--- config.mk ---
export PLATFORM = asap7
export DESIGN_NAME = packet_tx_serializer
export DESIGN_NICKNAME = d
export VERILOG_FILES = /design/src/rtl/packet_tx_serializer.sv
export SDC_FILE = /design/constraint.sdc
export NUM_CORES = 1
export LEC_CHECK = 0
export ABC_AREA = 1
export BUFFER_PORTS_ARGS = -buffer_cell BUFx3_ASAP7_75t_R
export CAP_MARGIN = 20
export CORE_MARGIN = 0.75
export CORE_UTILIZATION = 50
export CORNER = BC
export DETAILED_ROUTE_END_ITERATION = 6
export PLACE_DENSITY = 0.76
export SLEW_MARGIN = 10
export SYNTH_ARGS = -nofsm -noshare
export SYNTH_HDL_FRONTEND = slang
export SYNTH_SLANG_ARGS = --single-unit
--- constraint.sdc ---
# times in ps, capacitances in fF
create_clock -name clock -period 185 [get_ports clock]
set_clock_uncertainty 20 [all_clocks]
set_input_delay 37 -clock clock [delete_from_list [all_inputs] [get_ports clock]]
set_output_delay 37 -clock clock [all_outputs]
set_load 2 [all_outputs]
--- src/rtl/packet_tx_serializer.sv ---
// -----------------------------------------------------------------------------
// packet_tx_serializer
//
// Purpose:
//   Accepts one whole packet (header/addr/data) on a valid/ready bundle port
//   and emits it on a narrow link as NBEATS beats with valid/ready/last.
//   Beat order is header, addr, data. Fields wider than one beat go out
//   least-significant slice first. One packet is held in a staging register.
//   A new packet can be captured on the same edge as the last-beat
//   handshake, so back-to-back packets leave no idle cycle between them.
//
// Ports:
//   clock, reset_n          single rising-edge clock, async active-low reset
//   inPacket_valid/ready    bundle handshake (ready is combinational)
//   inPacket_tx_header      HDR_W  packet header
//   inPacket_tx_addr        ADDR_W packet address
//   inPacket_tx_data        DATA_W packet data
//   outBeat_valid/ready     beat handshake
//   outBeat_data            BEAT_W beat payload
//   outBeat_last            final beat of the packet
//   outBeat_idx             index of the current beat within the packet
//   pkt_count               CNT_W  packets fully sent since reset (wraps)
//   busy                    a packet is in flight
// -----------------------------------------------------------------------------
module packet_tx_serializer #(
    parameter  int HDR_W  = 16,
    parameter  int ADDR_W = 16,
    parameter  int DATA_W = 32,
    parameter  int BEAT_W = 16,
    parameter  int CNT_W  = 16,
    localparam int NBEATS = (HDR_W + ADDR_W + DATA_W) / BEAT_W,
    localparam int IDX_W  = (NBEATS > 1) ? $clog2(NBEATS) : 1
) (
    input  logic              clock,
    input  logic              reset_n,
    input  logic              inPacket_valid,
    output logic              inPacket_ready,
    input  logic [HDR_W-1:0]  inPacket_tx_header,
    input  logic [ADDR_W-1:0] inPacket_tx_addr,
    input  logic [DATA_W-1:0] inPacket_tx_data,
    output logic              outBeat_valid,
    input  logic              outBeat_ready,
    output logic [BEAT_W-1:0] outBeat_data,
    output logic              outBeat_last,
    output logic [IDX_W-1:0]  outBeat_idx,
    output logic [CNT_W-1:0]  pkt_count,
    output logic              busy
);

    localparam int TOT_W = HDR_W + ADDR_W + DATA_W;
    localparam logic [IDX_W-1:0] LAST_IDX = IDX_W'(NBEATS - 1);

    typedef enum logic {
        IDLE = 1'b0,
        SEND = 1'b1
    } state_e;

    state_e             state_q;
    logic [TOT_W-1:0]   stage_q;
    logic [IDX_W-1:0]   idx_q;
    logic [BEAT_W-1:0]  data_q;
    logic               last_q;
    logic               valid_q;
    logic [CNT_W-1:0]   cnt_q;

    logic [TOT_W-1:0]   bundle_d;
    logic [IDX_W-1:0]   idx_d;
    logic               beat_hs;
    logic               load;

    // Header sits in the low bits so beat k is simply slice k of the bundle.
    assign bundle_d = {inPacket_tx_data, inPacket_tx_addr, inPacket_tx_header};
    assign idx_d    = idx_q + 1'b1;
    assign beat_hs  = valid_q & outBeat_ready;

    // Ready is combinational from outBeat_ready so the next packet can be
    // taken on the very edge that retires the current last beat.
    assign inPacket_ready = (state_q == IDLE) | ((state_q == SEND) & last_q & outBeat_ready);
    assign load           = inPacket_valid & inPacket_ready;

    // Single FSM process; every output-facing value is a register, so there is
    // no combinational path from inPacket_* to outBeat_*.
    always_ff @(posedge clock or negedge reset_n) begin
        if (!reset_n) begin
            // NOTE: the staging register is reset as well, so a dropped packet
            // can never leak into a later beat and outBeat_data is 0 after reset.
            state_q <= IDLE;
            stage_q <= '0;
            idx_q   <= '0;
            data_q  <= '0;
            last_q  <= 1'b0;
            valid_q <= 1'b0;
            cnt_q   <= '0;
        end else begin
            // NOTE: non-blocking assignments throughout, so every branch below
            // sees the pre-edge values of the registers it reads.
            if (beat_hs && last_q) begin
                cnt_q <= cnt_q + 1'b1;
            end

            if (load) begin
                // IDLE capture, or a new packet on the last-beat handshake.
                state_q <= SEND;
                stage_q <= bundle_d;
                idx_q   <= '0;
                data_q  <= bundle_d[BEAT_W-1:0];
                last_q  <= (NBEATS == 1);
                valid_q <= 1'b1;
            end else if (beat_hs) begin
                if (last_q) begin
                    state_q <= IDLE;
                    idx_q   <= '0;
                    data_q  <= '0;
                    last_q  <= 1'b0;
                    valid_q <= 1'b0;
                end else begin
                    idx_q  <= idx_d;
                    data_q <= stage_q[int'(idx_d) * BEAT_W +: BEAT_W];
                    last_q <= (idx_d == LAST_IDX);
                end
            end
            // Without a handshake everything holds: beats stay stable under
            // backpressure and the staging register is never touched mid-packet.
        end
    end

    assign outBeat_valid = valid_q;
    assign outBeat_data  = data_q;
    assign outBeat_last  = last_q;
    assign outBeat_idx   = idx_q;
    assign pkt_count     = cnt_q;
    assign busy          = (state_q == SEND);

endmodule
==> results of run 1 <==
## cells in the final DEF (no fill, tap or decap), types with 2 or more instances in the layout
master and instances:
NAND2x2 29, OAI21x1 45, BUFx6f 32, NOR2x2 56, INVx4 4, AND2x2 2, AOI21x1 5, BUFx2 164
BUFx12 2, AO21x2 10, XOR2x2 12, AND3x1 6, INVx2 19, INVx1 65, AO21x1 42, DFFASRHQNx1 100
NAND2x1 40, BUFx12f 18, BUFx4 11, INVx5 2, BUFx3 159, NAND3x1 13, NOR2x1 41, AO22x1 16
TIEHIx1 100, OA21x2 5, INVx3 3, BUFx8 2
## where the power goes
group / internal [mW] / switching (mW)
sequential: 1.33 / 0.364
clock: 0.251 / 0.272
combinational: 1.53 / 1.43
total: 3.11 / 2.06
## registers in the layout, summed over array words and instances (netlist names)
name           cells
outBeat_last       1
pkt_count         16
outBeat_valid      1
outBeat_data      16
outBeat_idx        2
stage_q           64
## layer usage
layer / vias up / global-route usage (%) / routed length (microns)
M1: 2514 / - / -
M2: 3579 / 26.6 / 653
M3: 467 / 26.6 / 1050
M4: 75 / 2.46 / 188
M5: 0 / 3.72 / 60
M6: 0 / 0 / 0
M7: - / 0 / 0
## cells in the mapped netlist (6+ instances only)
cell type / count
DFFASRHQNx1: 100
NOR2x1: 92
INVx1: 83
NAND2x1: 67
OAI21x1: 45
AO21x1: 42
AO22x1: 17
NAND3x1: 13
XOR2x2: 12
AO21x2: 10
BUFx3: 8
AND3x1: 6
## worst max-delay path, stage by stage, from the launching register on
cell         delay (ps)
DFFASRHQNx1          52
INVx3                10
OA21x2               21
INVx2                 7
BUFx3                14
## final timing paths
check                                      from          endpoint  slack (ps)  depth (start not counted)
max                               outBeat_valid    inPacket_ready         -25                          4
min                        inPacket_tx_addr[10]       stage_q[26]           2                          4
max reg2reg                       outBeat_valid  outBeat_data[14]         -21                          9
min reg2reg                         stage_q[11]       stage_q[11]          18                          1
max in group asynchronous               reset_n   outBeat_data[6]         102                          4
min in group asynchronous               reset_n       stage_q[59]           4                          4
## layout make-up
| class | instances | area (sq um) | share of cell area [%] |
|---|---|---|---|
| sequential | 100 | 37.9 | 30.3 |
| clock buffer | 14 | 1.81 | 1.44 |
| inverter | 89 | 4.39 | 3.50 |
| multi-input combinational | 329 | 38.2 | 30.5 |
| clock inverter | 2 | 0.160 | 0.128 |
| tap | 92 | 2.68 | 2.14 |
| tie | 100 | 4.37 | 3.49 |
| timing repair inverter | 2 | 0.175 | 0.140 |
| timing repair buffer | 375 | 35.5 | 28.3 |
## per-stage QoR
step | hold slack (ps) | cells | area (sq um) | util (%) | setup TNS (ps)
2_1_floorplan | 0.0965 | 642 | 85.6 | - | -472
3_3_place_gp | 17.9 | 871 | 101 | 64.6 | -52.0
3_5_place_dp | 18.3 | 871 | 101 | 64.6 | -158
4_1_cts | 0.119 | 1073 | 121 | 77.9 | -854
5_1_grt | -0.0273 | 1103 | 125 | 80.5 | -1599
6_report | 1.79 | 1103 | 125 | 80.5 | -1072
## repair_timing
action | in CTS | in global routing
resized for setup | 93 | 35
pin swaps | 29 | 12
hold endpoints to repair | 105 | 13
cloned | 7 | 0
hold buffers | 150 | 13
setup buffers | 30 | 17
setup endpoints to repair | 79 | 121
## cells by family (layout without fill, tap and decap cells)
| kind of cell | count (synthesis) | after routing | share of synthesized area (%) |
|---|---|---|---|
| flops | 100 | 100 | 48.1 |
| buf+inv | 113 | 482 | 9.16 |
| other cells | 1 | 100 | 0.0555 |
| xor+xnor | 12 | 12 | 2.44 |
| compound gates | 126 | 126 | 17.2 |
| simple gates | 191 | 191 | 23.1 |
==> results.toml, run 1 <==
[outcome]
status = "complete, but fails checks"
violations = "negative setup slack"

[synth]
synth_top_area_share_pct = 48.1
syn_area_sq_um = 78.8
synth_seq_cells = 100
syn_area_per_cell_sq_um = 0.145
syn_inst = 543
synth.area.top_cells = "DFFASRHQNx1 48%, NOR2x1 10%, NAND2x1 7.4%, OAI21x1 6.7%, AO21x1 4.7%"
yosysTopAreaCell = "DFFASRHQNx1"
ys_warn_count = 1
synth_flop_cell = "DFFASRHQNx1"
ys_types = 31
synth_seq_area_share_pct = 48.1
async_reset_ff_share_pct = 100

[cts]
cts.sinks = 100
cts_max_level = 3
cts_buffers = 9
cts_buffer_depth = 2
clkSlewWorstSetupHoldPaths_ps = 22
cts_tree = "built"
clk_latency_ps = 50
cts-root-buf = "BUFx4"

[worst_hold_path]
min_path_type = "primary input to register"

[detailed_routing]
firstDrtPassIters = 4
num_vias = 6635
antenna_left = 0
viasPerCell = 6.02
wire_per_inst_microns = 1.77
drt_iter0_markers = 64
wirelength_microns = 1950
route.detailed.drc = 0

[die]
start_util_pct = 50.6
io-pin-count = 106
die-area_sq_um = 197
fp.dieW_microns = 14.1
die_h_microns = 14.1
core_sq_um = 156
rows = 46

[sta]
worst_pin_slew_ps = 84.2
setup-violations-final = 97
slew_headroom_pct = 73.7
setup_ws_ps = -25.1
rsz0062_at_grt = "yes"
maxSlewViolCount = 0
fin_crit_ps = 210
min_period_over_period_pct = 114
max_freq_mhz = 4760
hold_viol_final = 0

[grt]
grt-ovfl-total = 0
grt_max_degree = 25
gr-usage-all-layers_pct = 12.2
grt_pass1_vias = 6356
grt_pass1_wl_microns = 3020

[worst_setup_path]
critPathCaptureType = "output pin"
worst_setup_path_start_kind = "register"
worst_ep_arrival_time_ps = 153
cp_max_fo = 2
setup.worst_path.class = "register to output pin"
required_ps = 128

[power_and_ir_drop]
power.total_mw = 5.17
irDropWorstVdd_mv = 11.4
powerDensity_nw_per_um2 = 41300
p_leak_nw = 74.3

[cells_and_area]
syn2layout_area_growth_pct = 59.0
n_antenna_cell = 0
drive_above_1_share_pct = 52.7
fillCellCount = 632
nNetsFinal = 1074

[placement]
place.gp.congestion = 0.588
place_ws_ps = -5.39
hpwl_microns = 1220
io_buffers = 105

[flow_run]
maxCapViolations = 0
(Power assumes the default switching activity.)
==> run 2, diff against run 1 <==
--- a/config.mk
+++ b/config.mk
@@ -12,6 +12,7 @@
 export CORE_UTILIZATION = 50
 export CORNER = BC
 export DETAILED_ROUTE_END_ITERATION = 6
+export HOLD_SLACK_MARGIN = 2.0
 export PLACE_DENSITY = 0.76
 export SLEW_MARGIN = 10
 export SYNTH_ARGS = -nofsm -noshare
==> run 2 against run 1 <==
  * The run still ends with negative setup slack unresolved
  * Combinational power up 2%
  * Power up 1.2%
  * Final cell count up 2.3%
  * Fmax down 0.38%
  * First-iteration DRC count up 39%
  * Sequential share of layout area down 0.50 points
  * Hold slack better by 2.2 ps
  * Routed wire length up 7.5%
  * Clock power up 2%
  * Sequential cell count unchanged
  * Sequential power about the same
==> results.toml, run 2 (synthesis gave the netlist of run 1 again) <==
[cts]
cts_tree = "built"
cts_max_level = 3
cts.sinks = 100
cts_buffers = 9
cts-root-buf = "BUFx4"
cts_buffer_depth = 2
clkSlewWorstSetupHoldPaths_ps = 23
clk_latency_ps = 50

[die]
core_sq_um = 156
rows = 46
io-pin-count = 106
die-area_sq_um = 197
die_h_microns = 14.1
fp.dieW_microns = 14.1
start_util_pct = 50.6

[cells_and_area]
layout_commonest_cell = "BUFx2"
regMostFlops = "stage_q"
finalNonFillerCells = 1128
fillCellCount = 610
n_antenna_cell = 0
nNetsFinal = 1099
largest_reg_flops = 64
layout_common_cells = "187 x BUFx2, 160 x BUFx3, 100 x DFFASRHQNx1, 100 x TIEHIx1, 65 x INVx1"
drive_above_1_share_pct = 54.2
regArea_sq_um = 37.9
post-route-util_pct = 81.8
syn2layout_area_growth_pct = 61.6
multi_input_area_sq_um = 38.4

[grt]
grt_pass1_vias = 6523
grt_pass1_wl_microns = 3110
gr-usage-all-layers_pct = 12.6
grt_max_degree = 25
grt-ovfl-total = 0

[detailed_routing]
wirelength_microns = 2100
route.detailed.drc = 0
num_vias = 6861
drt_iter0_markers = 89
wire_per_inst_microns = 1.86
viasPerCell = 6.08
antenna_left = 0
firstDrtPassIters = 4

[worst_setup_path]
cp_max_fo = 8
setup.worst_path.class = "register to register"
worst_setup_path_start_kind = "register"
critPathCaptureType = "register"
worst_ep_arrival_time_ps = 227
required_ps = 201

[sta]
max_freq_mhz = 4740
rsz0062_at_grt = "yes"
tns_ps = -1708
setup-violations-final = 107
hold_viol_final = 0
setup_ws_ps = -25.9
min_period_over_period_pct = 114
slew_headroom_pct = 73.1
fin_crit_ps = 211
worst_pin_slew_ps = 86.1
maxSlewViolCount = 0

[outcome]
status = "complete, but fails checks"
violations = "negative setup slack"

[power_and_ir_drop]
powerDensity_nw_per_um2 = 41100
p_leak_nw = 75.8
irDropWorstVdd_mv = 11.0

[placement]
place.gp.congestion = 0.588
io_buffers = 105
dp.cells = 871
hpwl_microns = 1220

[worst_hold_path]
min_path_type = "primary input to register"

[flow_run]
maxCapViolations = 0
==> run 2: per-layer routing <==
layer / vias up / GRT usage [%] / wire length, microns
M1: 2564 / - / -
M2: 3712 / 27.3 / 677
M3: 497 / 27.3 / 1150
M4: 88 / 2.42 / 199
M5: 0 / 4.16 / 72
M6: 0 / 0 / 0
M7: - / 0 / 0
==> run 2: cell type report <==
cell class,count,share of cell area (%)
clock buffer,14,1.42
clock inverter,2,0.126
inverter,89,3.45
multi-input combinational,329,30.2
sequential,100,29.8
tap,92,2.11
tie,100,3.44
timing repair buffer,400,29.4
timing repair inverter,2,0.137
==> run 2: final timing paths <==
kind                            slack [ps]           to                  start  depth (start not counted)
worst min-delay path                     4   stage_q[8]  inPacket_tx_header[8]                          5
max in group asynchronous               88   stage_q[7]                reset_n                          5
worst min register to register          18  stage_q[11]            stage_q[11]                          1
worst max register to register         -26   stage_q[5]          outBeat_valid                          8
min in group asynchronous               15  stage_q[33]                reset_n                          5
worst max-delay path                   -26   stage_q[5]          outBeat_valid                          8
==> run 2: where the power goes <==
part / total (mW) / internal, mW / leakage, nW / switching, mW
clock network: 0.531 / 0.251 / 1.60 / 0.280
logic: 3.00 / 1.55 / 62.7 / 1.45
registers: 1.70 / 1.33 / 11.5 / 0.370
total: 5.23 / 3.13 / 75.8 / 2.10
==> run 2: critical path, cell delays in order, from the launching register on <==
cell and delay [ps]:
DFFASRHQNx1 51, INVx3 9, OA21x2 20, BUFx6f 13
NOR2x2 13, BUFx6f 23, BUFx12f 19, BUFx6f 14
OAI21x1 8
==> run 2: timing repair <==
item                                    in CTS  in global routing
endpoints found under the setup margin      79                123
pin swaps                                   29                 18
cloned                                       7                  0
gates resized for setup                     93                 38
hold buffers                               174                 12
hold endpoints to repair                   105                 15
setup buffers                               30                 19
==> run 2: per-stage QoR <==
stage	power, mW	instance area (sq um)	hold WS [ps]	setup slack, ps
2_1_floorplan	3.54	85.6	0.0965	-11.8
3_3_place_gp	4.04	101	17.9	-3.28
3_5_place_dp	4.08	101	18.3	-5.39
4_1_cts	5.03	123	2.02	-26.1
5_1_grt	5.37	127	2.16	-30.0
6_report	5.23	127	3.98	-25.9
